`src/rtl/sleep_pkg.sv`:
```
// Shared definitions for the sleep-style timing callees: the call-state
// encoding, the prescaler width helper and the default clock rate.
package sleep_pkg;

    // 100 MHz clock: one millisecond is 100000 cycles.
    localparam int unsigned DEFAULT_CYCLES_PER_MS = 100000;

    typedef enum logic [1:0] {
        ST_IDLE = 2'd0,
        ST_RUN  = 2'd1,
        ST_DONE = 2'd2
    } sleepState_e;

    // Smallest width that can hold CYCLES_PER_MS-1, never less than one bit.
    function automatic int unsigned prescalerWidth(input int unsigned cyclesPerMs);
        int unsigned w;
        w = 1;
        while ((w < 32) && ((32'd1 << w) < cyclesPerMs)) begin
            w = w + 1;
        end
        return w;
    endfunction

endpackage

```
`src/rtl/ms_prescaler.sv`:
```
// Loadable down-counter that divides the clock into millisecond periods.
// A load restarts the period at CYCLES_PER_MS-1; while enabled it counts
// down and parks at zero, where terminal marks the last cycle of the period.
module ms_prescaler
    import sleep_pkg::*;
#(
    parameter int unsigned CYCLES_PER_MS = DEFAULT_CYCLES_PER_MS,
    localparam int unsigned PW = prescalerWidth(CYCLES_PER_MS)
) (
    input  logic          clk_i,
    input  logic          rst_i,
    input  logic          load_i,
    input  logic          enable_i,
    output logic          terminal_o,
    output logic [PW-1:0] count_o
);

    localparam logic [PW-1:0] RELOAD = PW'(CYCLES_PER_MS - 1);

    logic [PW-1:0] count_q;
    logic [PW-1:0] count_d;

    // Next count: a load wins over counting, and the counter holds at zero.
    always_comb begin
        count_d = count_q;
        if (load_i) begin
            count_d = RELOAD;
        end else if (enable_i && (count_q != '0)) begin
            count_d = count_q - PW'(1);
        end
    end

    // Count register, cleared asynchronously so an abandoned sleep leaves no residue.
    always_ff @(posedge clk_i or posedge rst_i) begin
        if (rst_i) begin
            count_q <= '0;
        end else begin
            count_q <= count_d;
        end
    end

    assign terminal_o = (count_q == '0);
    assign count_o    = count_q;

endmodule

```
`src/rtl/sleep_ms_timer.sv`:
```
// Callee for the HLS `sleep` call: latches a millisecond count on start,
// counts it down on the 1 ms prescaler, pulses valid for one cycle and
// returns to idle. Port names follow the caller's call interface.
module sleep_ms_timer
    import sleep_pkg::*;
#(
    parameter int unsigned CYCLES_PER_MS = DEFAULT_CYCLES_PER_MS,
    parameter int unsigned MS_WIDTH      = 32
) (
    input  logic                __clk,
    input  logic                __reset,
    input  logic [MS_WIDTH-1:0] ms,
    input  logic                __start,
    output logic                __idle,
    output logic                __valid,
    output logic [MS_WIDTH-1:0] remaining
);

    localparam int unsigned PW = prescalerWidth(CYCLES_PER_MS);

    sleepState_e         state_q;
    sleepState_e         state_d;
    logic [MS_WIDTH-1:0] remaining_q;
    logic [MS_WIDTH-1:0] remaining_d;

    logic                presLoad;
    logic                presEnable;
    logic                presTerminal;
    logic [PW-1:0]       presCount;
    logic                msTick;

    ms_prescaler #(
        .CYCLES_PER_MS (CYCLES_PER_MS)
    ) u_prescaler (
        .clk_i      (__clk),
        .rst_i      (__reset),
        .load_i     (presLoad),
        .enable_i   (presEnable),
        .terminal_o (presTerminal),
        .count_o    (presCount)
    );

    assign presEnable = (state_q == ST_RUN);

    // A millisecond boundary is the last prescaler cycle of a period; the
    // flag and the zero count describe the same event and must agree.
    assign msTick = presTerminal && (presCount == '0);

    // Call sequencing: accept in IDLE, count whole milliseconds in RUN,
    // and spend exactly one cycle in DONE before accepting again.
    always_comb begin
        state_d     = state_q;
        remaining_d = remaining_q;
        presLoad    = 1'b0;
        case (state_q)
            ST_IDLE: begin
                if (__start) begin
                    if (ms == '0) begin
                        state_d = ST_DONE;
                    end else begin
                        state_d     = ST_RUN;
                        remaining_d = ms;
                        presLoad    = 1'b1;
                    end
                end
            end
            ST_RUN: begin
                if (msTick) begin
                    if (remaining_q == MS_WIDTH'(1)) begin
                        state_d     = ST_DONE;
                        remaining_d = '0;
                    end else begin
                        remaining_d = remaining_q - MS_WIDTH'(1);
                        presLoad    = 1'b1;
                    end
                end
            end
            ST_DONE: begin
                state_d = ST_IDLE;
            end
            default: begin
                state_d = ST_IDLE;
            end
        endcase
    end

    // State and remaining-count registers; reset abandons any sleep in flight.
    always_ff @(posedge __clk or posedge __reset) begin
        if (__reset) begin
            state_q     <= ST_IDLE;
            remaining_q <= '0;
        end else begin
            state_q     <= state_d;
            remaining_q <= remaining_d;
        end
    end

    assign __idle    = (state_q == ST_IDLE);
    assign __valid   = (state_q == ST_DONE);
    assign remaining = remaining_q;

endmodule

```
`config.mk`:
```
export PLATFORM = asap7
export DESIGN_NAME = sleep_ms_timer
export DESIGN_NICKNAME = d
export VERILOG_FILES = /design/src/rtl/sleep_pkg.sv /design/src/rtl/ms_prescaler.sv /design/src/rtl/sleep_ms_timer.sv
export SDC_FILE = /design/constraint.sdc
export NUM_CORES = 1
export LEC_CHECK = 0
export ABC_AREA = 1
export BUFFER_PORTS_ARGS = -buffer_cell BUFx2_ASAP7_75t_R
export CAP_MARGIN = 5
export CORE_ASPECT_RATIO = 0.8
export CORE_UTILIZATION = 53
export CORNER = TC
export CTS_BUF_LIST = BUFx16f_ASAP7_75t_R
export DETAILED_ROUTE_END_ITERATION = 16
export PLACE_DENSITY = 0.8
export REMOVE_ABC_BUFFERS = 1
export SETUP_SLACK_MARGIN = 2.0
export SLEW_MARGIN = 20
export SYNTH_ARGS = -nofsm -noshare
export SYNTH_HDL_FRONTEND = slang
export SYNTH_SLANG_ARGS = --single-unit
```
`constraint.sdc`:
```
# times in ps, capacitances in fF
create_clock -name __clk -period 355 [get_ports __clk]
set_clock_uncertainty 10 [all_clocks]
set_input_delay 106.5 -clock __clk [delete_from_list [all_inputs] [get_ports __clk]]
set_output_delay 106.5 -clock __clk [all_outputs]
set_load 1 [all_outputs]
```
==> flow_summary_export.csv, run 1 <==
group,metric,value,unit
run_status,status,"finished clean",
yosys,ys_ff_latch,51,
power_and_ir_drop,power_frac_clock,54.2,%
yosys,ys_warn_count,1,
timing,worst_pin_slew,132.5,ps
routing,drt_iter0_drc,84,
global_route,gr-usage-m2,23.86,%
die,initial_core_util,54.72,%
yosys,yosys.area.top_type,"DFFASRHQNx1",
global_route,grt_max_degree,36,
cts,clockBufferDepth,2,
setup_path,crit_type,"flop to flop",
place,placed_area,72.91,sq um
place,dp_cells,695,
power_and_ir_drop,max-vdd-ir-drop,0.002519,V
timing,hold_slack,61.27,ps
cts,cts_buffers,5,
die,die_x,14.15,um
finish,design_area,74.80,sq um
routing,drtAntennaViolNets,0,
timing,maxSlewHeadroom,58.59,%
cts,hold_buffers,0,
timing,fin_setup_tns,0,ps
yosys,yosys.cell_types.count,28,
cts,cts_sinks,51,
place,hpwl,1040,um
die,die_area,165.7,sq um
yosys,avgSynthCellArea,0.1256,sq um
routing,finalWirelength,1313,um
routing,vias,4824,
setup_path,crit_path_end_kind,"flop",
routing,drc,0,
die,die_h,11.72,um
routing,viasPerCell,6.862,
yosys,async_flop_share,100.0,%
timing,finalCriticalPeriod,338.7,ps
place,routabilityCongestion,0.5552,
yosys,ys_top_cells_by_count,"80 x NAND2x1, 67 x INVx1, 56 x OAI21x1",
global_route,grt_pass1_wl,2090,um
cts,cts_tree,"built",
routing,first_pass_iters,6,
timing,setup_viol,0,
power_and_ir_drop,power_leakage,72.76,nW
timing,finalWorstSetupSlack,16.33,ps
yosys,ys_seq_area_share,30.91,%
finish,final_util,65.43,%
yosys,synth_ff_type,"DFFASRHQNx1",
min_path,hold_path.class,"flop to flop",
power_and_ir_drop,seq_power_share,38.2,%
yosys,netlist_area,62.55,sq um
yosys,yosysMostFrequentCell,"NAND2x1",
die,fp-row-count,35,
yosys,syn_inst,498,
global_route,first_global_vias,4502,
yosys,synth_top_area_share,30.91,%
finish,fin_cells,703,
cts,htree_levels,2,
setup_path,cp_max_fo,16,
finish,area_growth_syn_to_layout,19.58,%
setup_path,required,367,ps
die,core_area,114.3,sq um
power_and_ir_drop,total_power,0.2949,mW
min_path,holdPathStages,2,
setup_path,reg2reg_depth,10,
global_route,busiest_layer,"M2",
global_route,use_m3,19.44,%
setup_path,critPathArrivalTime,351,ps
cts,path_clk_slew,13,ps
yosys,synthTopCellsByArea,"DFFASRHQNx1 31%, NAND2x1 11%, OAI21x1 10%, NOR2x1 6.7%, AOI21x1 5.4%",
power_and_ir_drop,p_comb_share,7.6,%
finish,drive_gt1_share,27.01,%
timing,timing.fmax,2953,MHz
cts,insertion_delay,42,ps
power_and_ir_drop,power_per_cell_area,3943,nW/um^2
global_route,use_m4,2.726,%
flow_run,maxCapViolCount,0,
place,port_buffers,68,
timing,finalHoldViolCount,0,
power_and_ir_drop,power.switching,0.07707,mW
finish,diodes,0,
place,post-place-ws,2.807,ps
power_and_ir_drop,switching_share,26.13,%
power_and_ir_drop,intPower,0.2178,mW
global_route,grt.overflow.total,0,
timing,rsz0062_at_grt,"false",
setup_path,start_kind,"flop",
routing,wl_per_cell,1.868,um
finish,fin_nets,669,
global_route,track_usage,9.772,%
timing,final.period_utilization,95.40,%
cts,root_buffer,"BUFx16f",
die,pin_count,69,
timing,slew_violations,0,
## logic make-up after synthesis
family,count (synthesis),synth area share [%]
other cells,1,0.06993
flops,51,30.91
compound gates,143,25.57
xor+xnor,7,1.795
buf+inv,84,7.203
simple gates,212,34.45
## worst max-delay path: stages (launching register included)
cell and delay [ps]:
DFFASRHQNx1 77, NAND3x2 32, NOR2x2 27, NAND2x2 24, NOR2x2 19, NAND3x2 23
AOI21x1 21, NAND2x2 20, BUFx6f 32, NAND2x1 15, NAND2x1 14
## cell type report
class	instances	area (sq um)
Clock buffer	5	1.604
Clock inverter	1	0.04374
Fill cell	616	39.51
Inverter	67	2.945
Multi-Input combinational cell	362	38.72
Sequential cell	51	19.33
Tap cell	70	2.041
Tie cell	51	2.231
Timing Repair Buffer	96	7.873
## power by group through the flow
stage | combinational, mW | clock, mW | sequential, mW
after CTS | 0.0223 | 0.161 | 0.113
after detailed placement | 0.0222 | 0 | 0.115
after floorplan | 0.0108 | 0 | 0.115
after global placement | 0.0220 | 0 | 0.115
final | 0.0225 | 0.160 | 0.113
after global routing | 0.0240 | 0.165 | 0.113
## flip-flops by register name, summed over array words and instances, names as in the netlist
name	cells
remaining	32
u_prescaler.count_o	17
state_q	2
## final timing paths
path                                   startpoint                      to  slack (ps)
max                        u_prescaler.count_o[1]           remaining[16]          16
max in group asynchronous                 __reset           remaining[23]         185
min in group asynchronous                 __reset            remaining[2]          72
max reg2reg                u_prescaler.count_o[1]           remaining[16]          16
min reg2reg                u_prescaler.count_o[7]  u_prescaler.count_o[7]          61
min                        u_prescaler.count_o[7]  u_prescaler.count_o[7]          61
## repair_timing
action | in CTS | in global routing
resized for setup | 0 | 1
endpoints found under the setup margin | 0 | 6
setup buffers | 0 | 2
## layer usage
layer  wire length [um]  part of all wire [%]
M2                  482                    37
M7                    0                     0
M6                    0                     0
M3                  636                    48
M5                   31                   2.4
M4                  163                    12
## layout by cell type, fill, tap and decap left out, drive strengths merged
| cell | Yosys | final |
|---|---|---|
| NAND3 | 15 | 15 |
| INV | 67 | 68 |
| AND2 | 22 | 22 |
| OAI21 | 56 | 56 |
| XOR2 | 7 | 7 |
| OR3 | 3 | 3 |
| AO21 | 30 | 30 |
| AOI21 | 29 | 29 |
| NAND2 | 96 | 96 |
| OR4 | 4 | 4 |
| OAI22 | 7 | 7 |
| OA22 | 2 | 2 |
| NOR3 | 5 | 5 |
| OR2 | 1 | 1 |
| AOI211 | 1 | 1 |
| NOR2 | 51 | 51 |
| AND3 | 7 | 7 |
| DFFASRHQN | 51 | 51 |
| BUF | 17 | 101 |
| OA21 | 15 | 15 |
| AOI22 | 3 | 3 |
| AND4 | 8 | 8 |
| TIEHI | 1 | 51 |
(Power assumes the default switching activity.)
==> run 2, diff against run 1 <==
- CORE_UTILIZATION: 53 -> 54
- SYNTH_HIERARCHICAL: unset -> 1
- SYNTH_MINIMUM_KEEP_SIZE: unset -> 0
==> flow_summary_export.csv, run 2 <==
group,metric,value,unit
die,die_x,14.82,um
place,port_buffers,68,
run_status,violations,"setup timing",
power_and_ir_drop,power_leakage,65.48,nW
yosys,ys_seq_area_share,27.24,%
finish,regArea,19.33,sq um
global_route,use_m3,19.68,%
setup_path,required,367,ps
setup_path,critPathArrivalTime,371,ps
finish,layout_commonest_cell,"NAND2x1",
setup_path,crit_type,"flop to flop",
die,die_h,12.25,um
power_and_ir_drop,switching_share,50.60,%
routing,drtAntennaViolNets,0,
die,initial_core_util,55.74,%
finish,diodes,0,
global_route,grt_pass1_wl,2378,um
routing,drc,0,
power_and_ir_drop,intPower,0.8328,mW
setup_path,crit_path_end_kind,"flop",
yosys,yosys.cell_types.count,31,
routing,vias,5393,
timing,setup_viol,14,
timing,finalHoldViolCount,0,
finish,area_growth_syn_to_layout,22.01,%
timing,worst_pin_slew,150.4,ps
setup_path,cp_max_fo,17,
yosys,ys_top_cells_by_count,"101 x NAND2x1, 76 x INVx1, 72 x NOR2x1",
die,core_area,127.3,sq um
place,hpwl,1190,um
die,die_area,181.5,sq um
global_route,busiest_layer,"M2",
finish,layout_common_cells,"101 x NAND2x1, 75 x INVx1, 72 x NOR2x1",
routing,drt_iter0_drc,103,
timing,maxSlewHeadroom,53.00,%
timing,slew_violations,0,
setup_path,r2r_start,"u_prescaler/count_o[5]",
power_and_ir_drop,p_comb_share,70.3,%
yosys,yosys.area.top_type,"DFFASRHQNx1",
global_route,gr-usage-m2,25.05,%
place,routabilityCongestion,0.5445,
min_path,hold_path.class,"flop to flop",
finish,fillers,653,
run_status,status,"complete, but fails checks",
die,pin_count,69,
cts,cts_tree,"built",
cts,htree_levels,2,
yosys,synth_ff_type,"DFFASRHQNx1",
yosys,synth_top_area_share,27.24,%
yosys,ys_warn_count,33,
routing,first_pass_iters,4,
setup_path,start_kind,"flop",
yosys,ys_ff_latch,51,
finish,fin_nets,783,
routing,wl_per_cell,1.806,um
yosys,avgSynthCellArea,0.1241,sq um
timing,finalWorstSetupSlack,-3.344,ps
yosys,async_flop_share,100.0,%
place,post-place-ws,-17.07,ps
power_and_ir_drop,max-vdd-ir-drop,0.006998,V
yosys,synthTopCellsByArea,"DFFASRHQNx1 27%, NAND2x1 12%, OAI21x1 9.9%, NOR2x1 8.9%, NAND2x2 5.8%",
yosys,yosysMostFrequentCell,"NAND2x1",
timing,finalCriticalPeriod,358.3,ps
routing,viasPerCell,6.553,
cts,path_clk_slew,12,ps
finish,multiInputGateArea,45.39,sq um
flow_run,maxCapViolCount,0,
global_route,track_usage,10.25,%
finish,largest_register_ffs,32,
timing,rsz0062_at_grt,"true",
die,fp-row-count,37,
cts,hold_buffers,0,
setup_path,critPathLaunch,"u_prescaler/count_o[5]",
min_path,hp-start,"u_prescaler/count_o[3]",
cts,cts_sinks,51,
power_and_ir_drop,power_frac_clock,9.9,%
place,placed_area,83.92,sq um
global_route,grt_max_degree,39,
cts,root_buffer,"BUFx16f",
yosys,syn_inst,572,
global_route,first_global_vias,5057,
finish,drive_gt1_share,32.58,%
power_and_ir_drop,seq_power_share,19.9,%
cts,clockBufferDepth,2,
routing,finalWirelength,1486,um
global_route,grt.overflow.total,0,
global_route,use_m4,2.747,%
power_and_ir_drop,power.switching,0.8531,mW
finish,design_area,86.58,sq um
power_and_ir_drop,power_per_cell_area,19470,nW/um^2
cts,cts_buffers,5,
timing,timing.fmax,2791,MHz
timing,fin_setup_tns,-28.48,ps
timing,final.period_utilization,100.9,%
cts,insertion_delay,42,ps
yosys,netlist_area,70.96,sq um
==> run 2: cell types whose count changed in the layout (fill, tap and decap cells not counted), moves of 5 or more <==
cell / delta
NAND2x2: +11
AND2x2: -5
INVx1: +8
NAND2x1: +22
XOR2x2: +15
AO21x1: -12
BUFx3: +49
INVx2: +6
OAI22x1: -7
NAND3x1: +9
NOR2x1: +24
==> run 2: final timing paths <==
| path | to | slack (ps) | cells after the start |
|---|---|---|---|
| worst max-delay path | remaining[9] | -3 | 13 |
| worst min-delay path | u_prescaler/count_o[3] | 65 | 2 |
| worst max register to register | remaining[9] | -3 | 13 |
| worst min register to register | u_prescaler/count_o[3] | 65 | 2 |
| max in group asynchronous | remaining[19] | 208 | 3 |
| min in group asynchronous | u_prescaler/count_o[13] | 93 | 2 |
==> run 2: stage by stage <==
stage,power (mW),cells,util [%],hold slack [ps]
global placement,1.471,808,65.92,62.20
floorplan,1.240,598,-,48.77
detailed placement,1.491,808,65.92,64.91
CTS,1.663,816,67.35,64.81
global route,1.749,823,68.00,67.66
finish,1.686,823,68.00,64.71
==> run 2: layout make-up <==
type,instances,share of cell area [%]
tie,51,2.577
clock buffer,5,1.852
timing repair buffer,143,13.98
inverter,80,4.160
tap,74,2.492
sequential,51,22.33
clock inverter,3,0.1852
multi-input combinational,416,52.43
==> run 2: repair_timing <==
item,4_1_cts,5_1_grt
endpoints found under the setup margin,11,43
pin swaps,0,14
gates resized for setup,1,5
setup buffers,0,7
==> run 2: logic make-up (layout without fill, tap and decap cells) <==
family / Yosys count / in the layout / synth area share, %
AND/OR/NAND/NOR: 271 / 271 / 39.59
AO/OA/AOI/OAI: 122 / 122 / 19.15
buffers and inverters: 103 / 231 / 8.671
flip-flops: 51 / 51 / 27.24
XOR/XNOR: 23 / 23 / 5.219
other: 2 / 51 / 0.1233
==> run 2: power groups by stage <==
stage	registers, mW	logic [mW]	clock network, mW
floorplan	0.347	0.893	0
global placement	0.334	1.14	0
detailed placement	0.336	1.15	0
CTS	0.334	1.16	0.168
global route	0.339	1.24	0.173
finish	0.335	1.19	0.166
==> run 2: critical path: stages, from the launching register on <==
cell	delay, ps
DFFASRHQNx1	63
NAND2x1	25
NOR2x1	20
AND5x1	28
INVx1	10
NOR2x1	11
NAND2x1	15
NOR2x1	16
NAND3x1	21
AOI21x1	20
NAND2x2	34
BUFx12f	34
NAND2x2	13
OAI21x1	9
==> run 2: routing by layer <==
layer | share of wire [%] | routed length (um) | vias up
M7 | 0 | 0 | -
M6 | 0 | 0 | 0
M5 | 2.8 | 41 | 0
M4 | 11 | 168 | 41
M3 | 48 | 707 | 324
M2 | 38 | 568 | 2945
M1 | - | - | 2083
==> run 3, diff against run 2 <==
- CORE_UTILIZATION: 54 -> 60
- PLACE_DENSITY: 0.8 -> 0.85
- SETUP_SLACK_MARGIN: 2.0 -> unset
- clock period: 355 -> 390 ps (I/O delays scaled with it)
==> flow_summary_export.csv, run 3 (synthesis gave the netlist of run 2 again) <==
group,metric,value,unit
run_status,status,"finished clean",
routing,drc,0,
timing,hold_slack,53.08,ps
setup_path,r2r_end,"remaining[20]",
die,initial_core_util,62.08,%
setup_path,r2r_start,"u_prescaler/count_o[9]",
cts,cts_tree,"built",
timing,finalCriticalPeriod,376.3,ps
place,placed_area,81.68,sq um
cts,cts_sinks,51,
setup_path,critPathArrivalTime,387,ps
timing,worst_pin_slew,147.6,ps
timing,timing.fmax,2657,MHz
power_and_ir_drop,total_power,1.492,mW
die,fp-row-count,35,
setup_path,reg2reg_depth,13,
timing,finalWorstSetupSlack,13.69,ps
timing,fin_setup_tns,0,ps
setup_path,cp_max_fo,15,
timing,maxSlewHeadroom,53.87,%
global_route,grt_pass1_wl,2295,um
power_and_ir_drop,max-vdd-ir-drop,0.006803,V
die,die_h,11.73,um
routing,wl_per_cell,1.827,um
routing,finalWirelength,1449,um
finish,diodes,0,
finish,fin_nets,757,
finish,layout_commonest_cell,"NAND2x1",
finish,drive_gt1_share,29.88,%
global_route,first_global_vias,4870,
timing,setup_viol,0,
flow_run,maxCapViolCount,0,
finish,design_area,83.97,sq um
place,hpwl,1135,um
place,port_buffers,68,
global_route,track_usage,10.79,%
die,pin_count,69,
cts,hold_buffers,0,
die,core_area,114.3,sq um
setup_path,start_kind,"flop",
global_route,grt_max_degree,39,
cts,cts_buffers,5,
routing,drtAntennaViolNets,0,
cts,clockBufferDepth,2,
min_path,hold_end,"u_prescaler/count_o[3]",
timing,rsz0062_at_grt,"false",
finish,largest_register_ffs,32,
min_path,hold_path.class,"flop to flop",
place,post-place-ws,-14.61,ps
routing,route.m4.wl,187,um
cts,insertion_delay,42,ps
timing,finalHoldViolCount,0,
setup_path,crit_type,"flop to flop",
setup_path,required,400,ps
timing,slew_violations,0,
routing,viasPerCell,6.701,
routing,first_pass_iters,4,
finish,fin_cells,793,
setup_path,crit_path_end_kind,"flop",
routing,route.m3.wl,707,um
timing,final.period_utilization,96.49,%
die,die_x,14.16,um
place,dp_cells,781,
place,routabilityCongestion,0.5568,
routing,drt_iter0_drc,94,
routing,wl_m2,520,um
routing,vias,5314,
finish,area_growth_syn_to_layout,18.33,%
min_path,holdPathStages,1,
cts,path_clk_slew,12,ps
cts,htree_levels,2,
finish,layout_common_cells,"101 x NAND2x1, 77 x INVx1, 72 x NOR2x1",
setup_path,r2r_slack,14,ps
global_route,grt.overflow.total,0,
finish,fillers,531,
power_and_ir_drop,power_leakage,61.22,nW
cts,root_buffer,"BUFx16f",
power_and_ir_drop,power_per_cell_area,17770,nW/um^2
min_path,hp-start,"u_prescaler/count_o[3]",
finish,final_util,73.46,%
die,die_area,166.0,sq um
[run 3: changes by cell type in the layout (fill, tap and decap cells not counted), sizes merged]
cell | before | now
BUF | 148 | 122
[run 3: what timing repair did]
action	4_1_cts	5_1_grt
endpoints found under the setup margin	0	29
setup buffers	0	4
resized for setup	0	2
[run 3: worst max-delay path: stages (launching register included)]
cell	delay, ps
DFFASRHQNx1	70
NAND2x1	26
NOR2x1	25
AND5x1	32
INVx1	10
NOR2x1	11
NAND2x1	14
NOR2x1	14
NAND3x1	21
AOI21x1	20
NAND2x2	32
BUFx6f	41
NAND2x2	13
OAI21x1	9
[run 3: per-layer routing]
metal	GRT usage, %	up-vias	part of all wire, %
M1	-	2032	-
M2	26.25	2890	36
M3	21.39	349	49
M4	2.847	43	13
M5	2.183	0	2.3
M6	0	0	0
M7	0	-	0
[run 3: worst max path at each step]
stage | start | endpoint | slack (ps) | depth (start not counted)
floorplan | state_q[1] | u_prescaler/count_o[15] | -264 | 10
global placement | ms[6] | u_prescaler/count_o[8] | -5 | 12
detailed placement | ms[6] | u_prescaler/count_o[8] | -15 | 12
CTS | u_prescaler/count_o[9] | remaining[23] | 6 | 13
global route | u_prescaler/count_o[9] | remaining[10] | 0.7 | 13
finish | u_prescaler/count_o[9] | remaining[20] | 14 | 13
[run 3: cell type report]
| cell class | count | area (sq um) | share of cell area, % |
|---|---|---|---|
| clock buffer | 5 | 1.604 | 1.910 |
| sequential | 51 | 19.33 | 23.02 |
| tap | 70 | 2.041 | 2.431 |
| inverter | 80 | 3.558 | 4.237 |
| timing repair buffer | 117 | 9.652 | 11.50 |
| tie | 51 | 2.231 | 2.657 |
| multi-input combinational | 416 | 45.39 | 54.05 |
| clock inverter | 3 | 0.1604 | 0.1910 |
[run 3: where the power goes]
part / leakage [nW] / internal (mW) / switching [mW]
combinational: 49.9 / 0.396 / 0.636
sequential: 8.66 / 0.236 / 0.0734
clock: 2.69 / 0.0905 / 0.0606
total: 61.2 / 0.722 / 0.770
